$ cat config.mk
export PLATFORM = asap7
export DESIGN_NAME = mbstc_feature_packer
export DESIGN_NICKNAME = d
export VERILOG_FILES = /design/src/rtl/mbstc_pkg.sv /design/src/rtl/mbstc_quantizer.sv /design/src/rtl/mbstc_feature_packer.sv
export SDC_FILE = /design/constraint.sdc
export NUM_CORES = 1
export LEC_CHECK = 0
export ABC_CLOCK_PERIOD_IN_PS = 170
export BUFFER_PORTS_ARGS = -buffer_cell BUFx2_ASAP7_75t_R
export CAP_MARGIN = 20
export CORE_UTILIZATION = 50
export CORNER = BC
export CTS_CLUSTER_DIAMETER = 15
export DETAILED_ROUTE_END_ITERATION = 7
export HOLD_SLACK_MARGIN = 12.0
export PLACE_DENSITY_LB_ADDON = 0.05
export RECOVER_POWER = 25
export SLEW_MARGIN = 10
export SYNTH_ARGS = -nofsm -noshare
export SYNTH_HDL_FRONTEND = slang
export SYNTH_SLANG_ARGS = --single-unit
$ cat constraint.sdc
# times in ps, capacitances in fF
create_clock -name clk -period 170 [get_ports clk]
set_clock_uncertainty 10 [all_clocks]
set_input_delay 25.5 -clock clk [delete_from_list [all_inputs] [get_ports clk]]
set_output_delay 25.5 -clock clk [all_outputs]
set_load 10 [all_outputs]
$ cat src/rtl/mbstc_pkg.sv
// Shared constants, threshold layout and FSM state type for the
// breast-cancer TNN feature packer.
package mbstc_pkg;

    localparam int NUM_FEAT       = 7;
    localparam int QW             = 2;
    localparam int FEAT_W_DEFAULT = 8;

    // Each feature owns three thresholds packed {T2, T1, T0}, T0 in the low byte.
    localparam int THR_PER_FEAT = 3;
    localparam int THR_FIELD_W  = THR_PER_FEAT * FEAT_W_DEFAULT;
    localparam int THR_W        = NUM_FEAT * THR_FIELD_W;

    localparam logic [THR_W-1:0] MBSTC_THRESH_DEFAULT =
        {NUM_FEAT{8'd192, 8'd128, 8'd64}};

    typedef enum logic [1:0] {
        COLLECT = 2'd0,
        EVAL    = 2'd1,
        RESULT  = 2'd2
    } mbstc_state_e;

endpackage

$ cat src/rtl/mbstc_quantizer.sv
// Combinational 3-threshold quantizer: q = (x>=T0) + (x>=T1) + (x>=T2).
module mbstc_quantizer
#(
    parameter int FEAT_W = 8
)
(
    input  logic [FEAT_W-1:0] x_i,
    input  logic [FEAT_W-1:0] t0_i,
    input  logic [FEAT_W-1:0] t1_i,
    input  logic [FEAT_W-1:0] t2_i,
    output logic [1:0]        q_o
);

    logic ge0;
    logic ge1;
    logic ge2;

    assign ge0 = (x_i >= t0_i);
    assign ge1 = (x_i >= t1_i);
    assign ge2 = (x_i >= t2_i);

    assign q_o = {1'b0, ge0} + {1'b0, ge1} + {1'b0, ge2};

endmodule

$ cat src/rtl/mbstc_feature_packer.sv
// Collects seven raw features, quantizes them to 2 bits, presents them to a
// classifier for EVAL_CYC cycles and returns the class bit over valid/ready.
module mbstc_feature_packer
#(
    parameter int FEAT_W   = 8,
    parameter int NUM_FEAT = mbstc_pkg::NUM_FEAT,
    parameter int EVAL_CYC = 1,
    parameter logic [NUM_FEAT*3*FEAT_W-1:0] THRESH = mbstc_pkg::MBSTC_THRESH_DEFAULT
)
(
    input  logic              clk,
    input  logic              rst,
    input  logic              s_valid,
    output logic              s_ready,
    input  logic [FEAT_W-1:0] s_data,
    input  logic              s_last,
    output logic [1:0]        feat_a,
    output logic [1:0]        feat_b,
    output logic [1:0]        feat_c,
    output logic [1:0]        feat_d,
    output logic [1:0]        feat_e,
    output logic [1:0]        feat_f,
    output logic [1:0]        feat_g,
    input  logic              cls_in,
    output logic              r_valid,
    input  logic              r_ready,
    output logic              r_class,
    output logic              r_err,
    output logic [15:0]       sample_cnt
);

    import mbstc_pkg::*;

    localparam int         TW       = 3 * FEAT_W;
    localparam logic [2:0] LAST_IDX = 3'(NUM_FEAT - 1);
    localparam logic [3:0] EVAL_END = 4'(EVAL_CYC - 1);

    mbstc_state_e state_q, state_d;
    logic [2:0]    idx_q, idx_d;
    logic [3:0]    eval_cnt_q, eval_cnt_d;
    logic          err_pend_q, err_pend_d;
    logic          r_class_q, r_class_d;
    logic          r_err_q, r_err_d;
    logic [15:0]   sample_cnt_q, sample_cnt_d;
    logic [QW-1:0] slot_q [NUM_FEAT];
    logic [QW-1:0] slot_d [NUM_FEAT];

    logic [TW-1:0] thr_arr [NUM_FEAT];
    logic [TW-1:0] thr_sel;
    logic [QW-1:0] q;

    genvar gi;
    generate
        for (gi = 0; gi < NUM_FEAT; gi++) begin : g_thr
            assign thr_arr[gi] = THRESH[gi*TW +: TW];
        end
    endgenerate

    // A single quantizer serves every slot; idx picks that slot's thresholds.
    always_comb begin
        thr_sel = thr_arr[0];
        if (idx_q <= LAST_IDX) begin
            thr_sel = thr_arr[idx_q];
        end
    end

    mbstc_quantizer #(
        .FEAT_W (FEAT_W)
    ) u_quant (
        .x_i  (s_data),
        .t0_i (thr_sel[FEAT_W-1:0]),
        .t1_i (thr_sel[2*FEAT_W-1:FEAT_W]),
        .t2_i (thr_sel[TW-1:2*FEAT_W]),
        .q_o  (q)
    );

    always_comb begin
        state_d      = state_q;
        idx_d        = idx_q;
        eval_cnt_d   = eval_cnt_q;
        err_pend_d   = err_pend_q;
        r_class_d    = r_class_q;
        r_err_d      = r_err_q;
        sample_cnt_d = sample_cnt_q;
        slot_d       = slot_q;
        s_ready      = 1'b0;
        r_valid      = 1'b0;

        case (state_q)
            COLLECT: begin
                s_ready = 1'b1;
                if (s_valid) begin
                    if (s_last && (idx_q != LAST_IDX)) begin
                        // Early last: drop the partial vector, flag the next result.
                        idx_d      = 3'd0;
                        err_pend_d = 1'b1;
                    end else begin
                        slot_d[idx_q] = q;
                        if (idx_q == LAST_IDX) begin
                            state_d    = EVAL;
                            eval_cnt_d = 4'd0;
                            idx_d      = 3'd0;
                            if (!s_last) begin
                                err_pend_d = 1'b1;
                            end
                        end else begin
                            idx_d = idx_q + 3'd1;
                        end
                    end
                end
            end
            EVAL: begin
                if (eval_cnt_q == EVAL_END) begin
                    r_class_d  = cls_in;
                    r_err_d    = err_pend_q;
                    err_pend_d = 1'b0;
                    state_d    = RESULT;
                end else begin
                    eval_cnt_d = eval_cnt_q + 4'd1;
                end
            end
            RESULT: begin
                r_valid = 1'b1;
                if (r_ready) begin
                    sample_cnt_d = sample_cnt_q + 16'd1;
                    idx_d        = 3'd0;
                    state_d      = COLLECT;
                end
            end
            default: begin
                state_d = COLLECT;
            end
        endcase
    end

    always_ff @(posedge clk) begin
        if (rst) begin
            state_q      <= COLLECT;
            idx_q        <= 3'd0;
            eval_cnt_q   <= 4'd0;
            err_pend_q   <= 1'b0;
            r_class_q    <= 1'b0;
            r_err_q      <= 1'b0;
            sample_cnt_q <= 16'd0;
            for (int k = 0; k < NUM_FEAT; k++) begin
                slot_q[k] <= '0;
            end
        end else begin
            state_q      <= state_d;
            idx_q        <= idx_d;
            eval_cnt_q   <= eval_cnt_d;
            err_pend_q   <= err_pend_d;
            r_class_q    <= r_class_d;
            r_err_q      <= r_err_d;
            sample_cnt_q <= sample_cnt_d;
            for (int k = 0; k < NUM_FEAT; k++) begin
                slot_q[k] <= slot_d[k];
            end
        end
    end

    assign feat_a     = slot_q[0];
    assign feat_b     = slot_q[1];
    assign feat_c     = slot_q[2];
    assign feat_d     = slot_q[3];
    assign feat_e     = slot_q[4];
    assign feat_f     = slot_q[5];
    assign feat_g     = slot_q[6];
    assign r_class    = r_class_q;
    assign r_err      = r_err_q;
    assign sample_cnt = sample_cnt_q;

endmodule

==> summary.txt, run 1 <==
STA
  – Setup TNS: -161 ps
  – Fmax: 5510 MHz
  – Post-layout min period: 182 ps
  – Slew @ Worst Pin: 42.8 ps
  – Unrepaired setup endpoints after global routing: true
  – Pins Over Slew Limit: 0
  – Period utilisation layout: 107%
  – Hold Fails Final Rpt: 0
  – Slew HR: 86.6%
  – PnR worst setup slack: -11.5 ps
  – Setup Viol. Count Final: 30

Setup path
  – Worst r2r src: state_q[1]$_SDFFE_PP0P_
  – CP dominant cell by count: BUFx6f
  – Critical path endpoint category: output pin
  – Register-to-Register Path Depth: 7
  – Crit Path Class: flop to output pin
  – Delay-heaviest family, CP: buffers and inverters
  – Crit start category: flop
  – Arrival time of the worst setup path: 146 ps
  – Buf/Inv on CP: 4
  – CP peak stage delay: 43 ps
  – Worst EP required: 135 ps
  – Slowest-stage cell, CP: DFFHQNx1
  – Peak fanout along the critical path: 4
  – Crit-path cells: BUFx6f -> INVx4 -> BUFx6f -> AND2x4 -> BUFx12f
  – Flop2flop setup slack: -10 ps
  – Reg-to-reg endpoint: sample_cnt[12]$_SDFFE_PP0P_

Clocking
  – CTS sink cnt: 42
  – CTS buffer count: 5
  – CTS Root Cell: BUFx2
  – CTS tree: done
  – H-tree level count: 2
  – Skew-Pair Late Insertion Delay: 39 ps
  – Worst-path clk slew: 28 ps
  – CTS Buffer Depth: 2

Power
  – Pwr dens: 14200 nW/um^2
  – VDD IR-drop max: 3.93 mV
  – Leakage power: 33.5 nW
  – Tot Pwr: 0.615 mW

Cells and area
  – Commonest non-fill, non-tap cell in the layout: BUFx2
  – NumNets Final: 361
  – Final instance area: 43.4 um^2
  – Most frequent cells in the layout: BUFx2 (46), BUFx3 (44), DFFHQNx1 (42)
  – Share of cells above drive strength 1: 49.7%
  – Synth-to-layout area growth: 36.4%
  – Antenna cell count: 0
  – Largest register FFs: 16

Drt
  – Vias post-DR: 2470
  – Initial DRT Pass Iterations: 4
  – WL/cell: 1.47 um
  – DR WL M4: 51 um
  – Final ANT Viol Nets: 0
  – M2 wire length: 242 um
  – DRC violations left: 0
  – Total Wirelength: 595 um
  – Via density: 6.08
  – DR iter-0 viols: 27
  – M3 wire len: 282 um

Floorplanning
  – Number of I/O pins: 48
  – Std cell rows: 29
  – Starting Density: 51.2%
  – Core footprint: 62.2 um^2
  – Die width: 9.98 um
  – Die Ht: 9.98 um
  – Full die area: 99.6 um^2

Worst hold path
  – Hold-critical path depth: 4
  – Hold crit path type: input pin to flop
  – Worst Hold End: eval_cnt_q[0]$_SDFFE_PP0P_
  – Hold Crit Start: rst

Logic synthesis
  – Seq cells post-synth: 42
  – Main synth FF type: DFFHQNx1
  – Post-Syn Area: 31.8 um^2
  – Ys async rst share: 0%
  – Synthesized instance count: 248
  – Cell variety after synth: 30
  – Mapped Nets: 262
  – Seq/Total Area, Yosys: 38.5%
  – Syn. warnings: 1
  – Syn_area_per_cell: 0.128 um^2

Place
  – Pre-CTS WS: -3.91 ps
  – Post-DP Area: 39.6 um^2
  – # port buffers: 41
  – Final RePlAce weighted congestion: 0.513
  – HPWL after detailed placement: 442 um

GRT
  – Total GRT Usage: 7.46%
  – First-pass GRT wire length: 971 um
  – GR Overflow Total: 0
  – Largest net degree at the start of global routing: 15
  – Vias in the first global route: 2323

Outcome
  – Run status: finished with violations
  – Failing checks: negative setup slack

Flow run
  – Max-Cap Viols: 0
-- kinds of logic after synthesis --
kind of cell,synth area share (%)
and+or+nand+nor,28.5
AOI/OAI and AO/OA,21.7
buffers and inverters,10.3
DFF,38.5
xor gates and xnor gates,1.01
-- through the flow --
step | utilization (%) | std cells | hold slack (ps)
floorplan | - | 248 | 26.6
global placement | 63.7 | 380 | 32.2
detailed placement | 63.7 | 380 | 31.8
CTS | 68.0 | 401 | 12.4
global route | 69.9 | 406 | 12.7
finish | 69.9 | 406 | 14.3
-- layout make-up --
class / count / area (um^2)
well taps: 58 / 1.69
fillers: 347 / 18.7
inverters: 43 / 2.16
clock inverters: 1 / 0.0729
repair buffers: 105 / 10.1
flip-flops and latches: 42 / 12.2
clock buffers: 7 / 0.510
multi-input cells: 150 / 16.7
-- layer usage --
layer,up-vias,share of wire (%),global-route usage (%)
M7,-,0,0
M6,0,0,0
M5,0,3.2,2.01
M4,29,8.6,3.00
M3,106,47,14.9
M2,1287,41,16.4
M1,1048,-,-
-- worst max path at each step --
| stage | from | endpoint | slack [ps] | cells past startpoint |
|---|---|---|---|---|
| floorplan | state_q[1]$_SDFFE_PP0P_ | sample_cnt[12]$_SDFFE_PP0P_ | -8 | 6 |
| global placement | state_q[0]$_SDFFE_PP0P_ | sample_cnt[8]$_SDFFE_PP0P_ | -4 | 6 |
| detailed placement | state_q[0]$_SDFFE_PP0P_ | sample_cnt[8]$_SDFFE_PP0P_ | -4 | 6 |
| CTS | state_q[1]$_SDFFE_PP0P_ | r_valid | -12 | 5 |
| global route | state_q[1]$_SDFFE_PP0P_ | r_valid | -16 | 5 |
| finish | state_q[1]$_SDFFE_PP0P_ | r_valid | -12 | 5 |
-- tightest hold or removal path: stages --
cell	delay, ps
BUFx2	10
BUFx2	13
BUFx3	20
AOI21x1	8
-- cells in the mapped netlist (2+ instances only) --
library cell | n | area, um^2
AND2x2 | 7 | 0.612
AND3x1 | 17 | 1.49
AND4x1 | 3 | 0.306
AO21x1 | 15 | 1.31
AO31x2 | 7 | 1.63
AOI211x1 | 2 | 0.350
AOI21x1 | 5 | 0.583
BUFx2 | 5 | 0.365
BUFx3 | 4 | 0.350
BUFx6f | 4 | 0.583
DFFHQNx1 | 42 | 12.2
INVx1 | 41 | 1.79
NAND2x1 | 16 | 1.40
NAND3x1 | 2 | 0.321
NOR2x1 | 11 | 0.962
OA211x2 | 17 | 1.98
OA21x2 | 2 | 0.204
OAI21x1 | 6 | 0.700
OR2x2 | 5 | 0.437
OR3x1 | 13 | 1.14
OR4x1 | 10 | 1.02
OR5x1 | 5 | 0.583
XNOR2x2 | 2 | 0.321
-- where the power goes --
part / internal (mW) / switching, mW / leakage, nW
clock: 0.0582 / 0.122 / 0.353
sequential: 0.374 / 0.00279 / 6.92
combinational: 0.0254 / 0.0326 / 26.2
total: 0.458 / 0.157 / 33.5
-- what timing repair did --
action,4_1_cts,5_1_grt
cloned,0,0
setup endpoints to repair,19,48
hold endpoints to repair,23,7
hold buffers,7,2
pin swaps,25,12
setup buffers,6,3
gates resized for setup,33,25
No activity file was read; power rests on OpenSTA's default activity.
==> run 2, diff against run 1 <==
--- a/config.mk
+++ b/config.mk
@@ -5,13 +5,14 @@
 export SDC_FILE = /design/constraint.sdc
 export NUM_CORES = 1
 export LEC_CHECK = 0
+export ABC_AREA = 1
 export ABC_CLOCK_PERIOD_IN_PS = 170
-export BUFFER_PORTS_ARGS = -buffer_cell BUFx2_ASAP7_75t_R
 export CAP_MARGIN = 20
-export CORE_UTILIZATION = 50
+export CORE_UTILIZATION = 56
 export CORNER = BC
 export CTS_CLUSTER_DIAMETER = 15
 export DETAILED_ROUTE_END_ITERATION = 7
+export DONT_BUFFER_PORTS = 1
 export HOLD_SLACK_MARGIN = 12.0
 export PLACE_DENSITY_LB_ADDON = 0.05
 export RECOVER_POWER = 25
==> run 2 against run 1 <==
The run still ends with negative setup slack unresolved; clock power barely moved; fmax rose by 5.0%; routed wire length fell by 9.1%; sequential share of layout area rose by 2.1 points; non-clock buffer count fell by 31; largest cell class unchanged; highest routed layer unchanged.
==> summary.txt, run 2 <==
Clocking
  – CTS sink cnt: 42
  – CTS Root Cell: BUFx2
  – Worst-path clk slew: 27 ps
  – CTS tree: done
  – CTS buffer count: 5
  – H-tree level count: 2
  – CTS Buffer Depth: 2
  – Skew-Pair Late Insertion Delay: 39 ps

STA
  – Period utilisation layout: 102%
  – Post-layout min period: 173 ps
  – Pins Over Slew Limit: 0
  – Slew HR: 79.2%
  – PnR worst setup slack: -2.85 ps
  – Hold Slack: 13.4 ps
  – Fmax: 5790 MHz
  – Unrepaired setup endpoints after global routing: true
  – Slew @ Worst Pin: 66.4 ps
  – Setup Viol. Count Final: 3
  – Hold Fails Final Rpt: 0

Floorplanning
  – Std cell rows: 27
  – Number of I/O pins: 48
  – Die width: 9.60 um
  – Starting Density: 58.7%
  – Core footprint: 55.1 um^2
  – Full die area: 92.1 um^2
  – Die Ht: 9.60 um

Flow run
  – Max-Cap Viols: 0

Power
  – VDD IR-drop max: 3.30 mV
  – Pwr dens: 15300 nW/um^2
  – Leakage power: 27.6 nW

Setup path
  – Arrival time of the worst setup path: 137 ps
  – Worst EP required: 135 ps
  – Slowest-stage cell, CP: DFFHQNx2
  – Crit-path cells: BUFx3 -> AND2x2
  – Worst r2r src: state_q[1]$_SDFFE_PP0P_
  – Crit start category: flop
  – Peak fanout along the critical path: 3
  – Critical path endpoint category: output pin
  – Crit Path Class: flop to output pin
  – CP startpoint: state_q[0]$_SDFFE_PP0P_
  – Buf/Inv on CP: 1
  – Delay-heaviest family, CP: flip-flops
  – CP peak stage delay: 52 ps

Drt
  – Initial DRT Pass Iterations: 2
  – Final ANT Viol Nets: 0
  – DRC violations left: 0
  – Vias post-DR: 2331
  – Total Wirelength: 541 um
  – DR iter-0 viols: 16
  – WL/cell: 1.37 um
  – Via density: 5.90

Logic synthesis
  – Cell variety after synth: 27
  – Post-Syn Area: 32.3 um^2
  – Synth area leaders: DFFHQNx1 (38%), NOR2x1 (7.6%), INVx1 (7.2%), AOI21x1 (6.5%), AND3x1 (4.6%)
  – Main synth FF type: DFFHQNx1
  – Synthesized instance count: 267
  – Syn_area_per_cell: 0.121 um^2
  – Seq/Total Area, Yosys: 37.9%
  – Top post-synthesis cells by count: INVx1 (53), DFFHQNx1 (42), NOR2x1 (28), AOI21x1 (18), AND3x1 (17)
  – Mapped Nets: 281
  – Seq cells post-synth: 42
  – Syn. warnings: 1
  – Area leader, netlist: DFFHQNx1
  – Synth top area share: 37.9%
  – Ys async rst share: 0%
  – Most frequent cell after synthesis: INVx1

Place
  – # port buffers: 0
  – HPWL after detailed placement: 412 um
  – Final RePlAce weighted congestion: 0.529

Cells and area
  – Largest register FFs: 16
  – Share of cells above drive strength 1: 41.6%
  – NumNets Final: 354
  – Synth-to-layout area growth: 25.4%
  – Number of fill cells: 312
  – Utilization after layout: 73.6%
  – Antenna cell count: 0
  – Commonest non-fill, non-tap cell in the layout: INVx1
  – Most frequent cells in the layout: INVx1 (46), BUFx3 (43), DFFHQNx1 (39)

GRT
  – Total GRT Usage: 7.79%
  – First-pass GRT wire length: 916 um
  – M4 usage: 3.15%
  – M3 Use GR: 15.4%
  – Vias in the first global route: 2241
  – GRT Max-Usage Layer: M2
  – Largest net degree at the start of global routing: 23
  – M2 GRT Util: 17.0%
  – GR Overflow Total: 0

Worst hold path
  – Hold crit path type: input pin to flop
  – Hold Crit Start: rst

Outcome
  – Failing checks: negative setup slack
  – Run status: finished with violations
-- run 2: per-stage QoR --
stage / std cells / power [mW] / worst slack, ps / cell area [um^2] / TNS [ps]
floorplan: 267 / 0.435 / -27.2 / 32.4 / -254
detailed placement: 362 / 0.438 / -6.03 / 37.7 / -52.8
global route: 395 / 0.633 / -7.08 / 40.5 / -69.3
global placement: 362 / 0.438 / -4.46 / 37.7 / -38.5
CTS: 391 / 0.619 / -3.76 / 40.0 / -10.8
finish: 395 / 0.619 / -2.85 / 40.5 / -4.77
-- run 2: path summary, 6_finish.rpt --
| kind | to | slack [ps] | depth (start not counted) |
|---|---|---|---|
| setup / recovery | s_ready | -3 | 2 |
| hold / removal | feat_a[0]$_SDFFE_PP0P_ | 13 | 3 |
| setup reg to reg | idx_q[1]$_SDFFE_PP0P_ | -1 | 7 |
| hold reg to reg | sample_cnt[12]$_SDFFE_PP0P_ | 33 | 1 |
-- run 2: power breakdown --
group / internal, mW / total, mW / switching, mW
combinational: 0.0269 / 0.0651 / 0.0382
clock: 0.0623 / 0.178 / 0.115
sequential: 0.374 / 0.376 / 0.00222
-- run 2: routing by layer --
layer	wire length (um)	vias up
M1	-	989
M5	22	0
M7	0	-
M3	260	99
M2	207	1212
M6	0	0
M4	49	31
-- run 2: tightest hold or removal path, stage by stage --
cell     delay, ps
BUFx2           10
BUFx2           29
AOI21x1         10
-- run 2: kinds of logic after synthesis --
logic type | share of synthesized area (%)
flops | 37.9
buf+inv | 9.83
simple gates | 29.7
compound gates | 22.1
xor+xnor | 0.496
-- run 2: repair_timing --
| action | in CTS | in global routing |
|---|---|---|
| resized for setup | 8 | 12 |
| pin swaps | 6 | 19 |
| setup endpoints to repair | 21 | 35 |
| setup buffers | 1 | 2 |
| hold buffers | 20 | 2 |
| endpoints found under the hold margin | 35 | 2 |
-- run 2: final cells by class --
class | count | area [um^2] | share of cell area (%)
Inverter | 55 | 2.58 | 6.36
Tap cell | 54 | 1.57 | 3.88
Clock buffer | 8 | 0.583 | 1.44
Sequential cell | 42 | 12.3 | 30.3
Multi-Input combinational cell | 162 | 17.1 | 42.1
Timing Repair Buffer | 74 | 6.46 | 15.9
==> run 3, diff against run 2 <==
==> constraint.sdc (replaced) <==
# times in ps, capacitances in fF
create_clock -name clk -period 170 [get_ports clk]
set_clock_uncertainty 10 [all_clocks]
set_input_delay 8.5 -clock clk [delete_from_list [all_inputs] [get_ports clk]]
set_output_delay 8.5 -clock clk [all_outputs]
set_load 10 [all_outputs]
==> run 3 against run 2 <==
Routed wire length rose by 3.0%; register-to-register slack barely moved; largest cell class unchanged; the run ends with negative hold slack, negative setup slack unresolved; die area did not move; hold slack got worse by 65 ps; critical path type is now flop to flop; critical path depth rose by 4; utilization fell by 0.45 points; clock power barely moved.
==> summary.txt, run 3 (synthesis results as in run 2) <==
Outcome
  – Run status: finished with violations
  – Failing checks: negative hold slack, negative setup slack

Cells and area
  – Most frequent cells in the layout: INVx1 (51), BUFx3 (44), DFFHQNx1 (40)
  – Largest register FFs: 16
  – Share of cells above drive strength 1: 39.8%
  – Commonest non-fill, non-tap cell in the layout: INVx1
  – Synth-to-layout area growth: 24.7%
  – NumNets Final: 355
  – Antenna cell count: 0

STA
  – Hold Fails Final Rpt: 15
  – Slew HR: 78.9%
  – Slew @ Worst Pin: 67.5 ps
  – Unrepaired setup endpoints after global routing: true
  – Hold Slack: -51.1 ps
  – Setup Viol. Count Final: 1
  – Period utilisation layout: 100%
  – Pins Over Slew Limit: 0
  – Post-layout min period: 170 ps
  – Fmax: 5880 MHz
  – PnR worst setup slack: -0.124 ps

Floorplanning
  – Std cell rows: 27
  – Die width: 9.60 um
  – Full die area: 92.1 um^2
  – Starting Density: 58.7%
  – Core footprint: 55.1 um^2
  – Number of I/O pins: 48
  – Die Ht: 9.60 um

Drt
  – WL/cell: 1.41 um
  – DR iter-0 viols: 45
  – Initial DRT Pass Iterations: 3
  – M2 wire length: 218 um
  – Total Wirelength: 557 um
  – DR WL M4: 44 um
  – DRC violations left: 0
  – Vias post-DR: 2342
  – M3 wire len: 266 um
  – Via density: 5.91
  – Final ANT Viol Nets: 0
  – Top sig layer: M5

Worst hold path
  – Hold Crit Start: rst
  – Hold crit path type: input pin to flop

Setup path
  – Slowest-stage cell, CP: DFFHQNx2
  – CP startpoint: state_q[1]$_SDFFE_PP0P_
  – CP peak stage delay: 53 ps
  – Crit-path cells: AND3x4 -> OAI21x1 -> BUFx6f -> INVx4 -> AND3x1 -> OA21x2
  – Worst EP required: 192 ps
  – Crit Path Class: flop to flop
  – Critical path endpoint category: flop
  – Buf/Inv on CP: 2
  – Arrival time of the worst setup path: 192 ps
  – Crit start category: flop
  – Delay-heaviest family, CP: flip-flops
  – Worst r2r src: state_q[1]$_SDFFE_PP0P_
  – Peak fanout along the critical path: 4

Place
  – HPWL after detailed placement: 421 um
  – Final RePlAce weighted congestion: 0.518
  – Pre-CTS WS: -5.15 ps
  – # port buffers: 0

Clocking
  – CTS Root Cell: BUFx2
  – CTS Buffer Depth: 2
  – CTS tree: done
  – H-tree level count: 2
  – CTS buffer count: 5
  – Skew-Pair Late Insertion Delay: 39 ps
  – Worst-path clk slew: 27 ps
  – Hold_buf cts: 25
  – CTS sink cnt: 42

Power
  – Pwr dens: 15300 nW/um^2
  – Tot Pwr: 0.618 mW
  – VDD IR-drop max: 3.56 mV
  – Leakage power: 26.9 nW

GRT
  – Total GRT Usage: 7.98%
  – Largest net degree at the start of global routing: 17
  – Vias in the first global route: 2231
  – GR Overflow Total: 0
  – First-pass GRT wire length: 937 um

Flow run
  – Max-Cap Viols: 0
-- run 3: changes by cell type in the layout (fill, tap and decap cells not counted), sizes merged --
cell / before / now
BUF: 82 / 83
-- run 3: routing by layer --
| layer | GRT usage (%) | up-vias |
|---|---|---|
| M4 | 3.06 | 31 |
| M5 | 3.14 | 0 |
| M6 | 0 | 0 |
| M3 | 15.7 | 103 |
| M7 | 0 | - |
| M2 | 17.2 | 1217 |
| M1 | - | 991 |
-- run 3: final timing paths --
| kind | to | slack [ps] | cells after the start |
|---|---|---|---|
| max reg2reg | feat_d[1]$_SDFFE_PP0P_ | -0.1 | 6 |
| max | feat_d[1]$_SDFFE_PP0P_ | -0.1 | 6 |
| min reg2reg | sample_cnt[12]$_SDFFE_PP0P_ | 34 | 1 |
| min | eval_cnt_q[3]$_SDFFE_PP0P_ | -51 | 1 |
-- run 3: final cells by class --
class,count,area (um^2)
Timing Repair Buffer,75,6.25
Sequential cell,42,12.3
Multi-Input combinational cell,162,17.1
Fill cell,323,14.8
Inverter,55,2.51
Clock buffer,8,0.583
Tap cell,54,1.57
-- run 3: power breakdown --
group / switching [mW] / leakage [nW] / internal [mW] / total (mW)
clock network: 0.116 / 0.348 / 0.0622 / 0.178
logic: 0.0355 / 19.5 / 0.0282 / 0.0637
registers: 0.00223 / 7.01 / 0.374 / 0.376
-- run 3: what timing repair did --
| action | in CTS | in global routing |
|---|---|---|
| hold endpoints to repair | 42 | 15 |
| setup buffers | 1 | 1 |
| endpoints found under the setup margin | 14 | 21 |
| gates resized for setup | 6 | 1 |
| pin swaps | 13 | 10 |
-- run 3: stage by stage --
stage | util [%] | TNS, ps | hold WS (ps) | instances | instance area, um^2
2_1_floorplan | - | -254 | 6.22 | 267 | 32.4
3_3_place_gp | 68.2 | -27.0 | -5.45 | 361 | 37.6
3_5_place_dp | 68.2 | -40.8 | -5.52 | 361 | 37.6
4_1_cts | 73.0 | -5.01 | -51.4 | 395 | 40.3
5_1_grt | 73.1 | -66.9 | -53.7 | 396 | 40.3
6_report | 73.1 | -0.124 | -51.1 | 396 | 40.3
-- run 3: worst reg2reg max path, stage by stage, from the launching register on --
cell	delay, ps
DFFHQNx2	53
AND3x4	26
OAI21x1	17
BUFx6f	19
INVx4	7
AND3x1	17
OA21x2	15
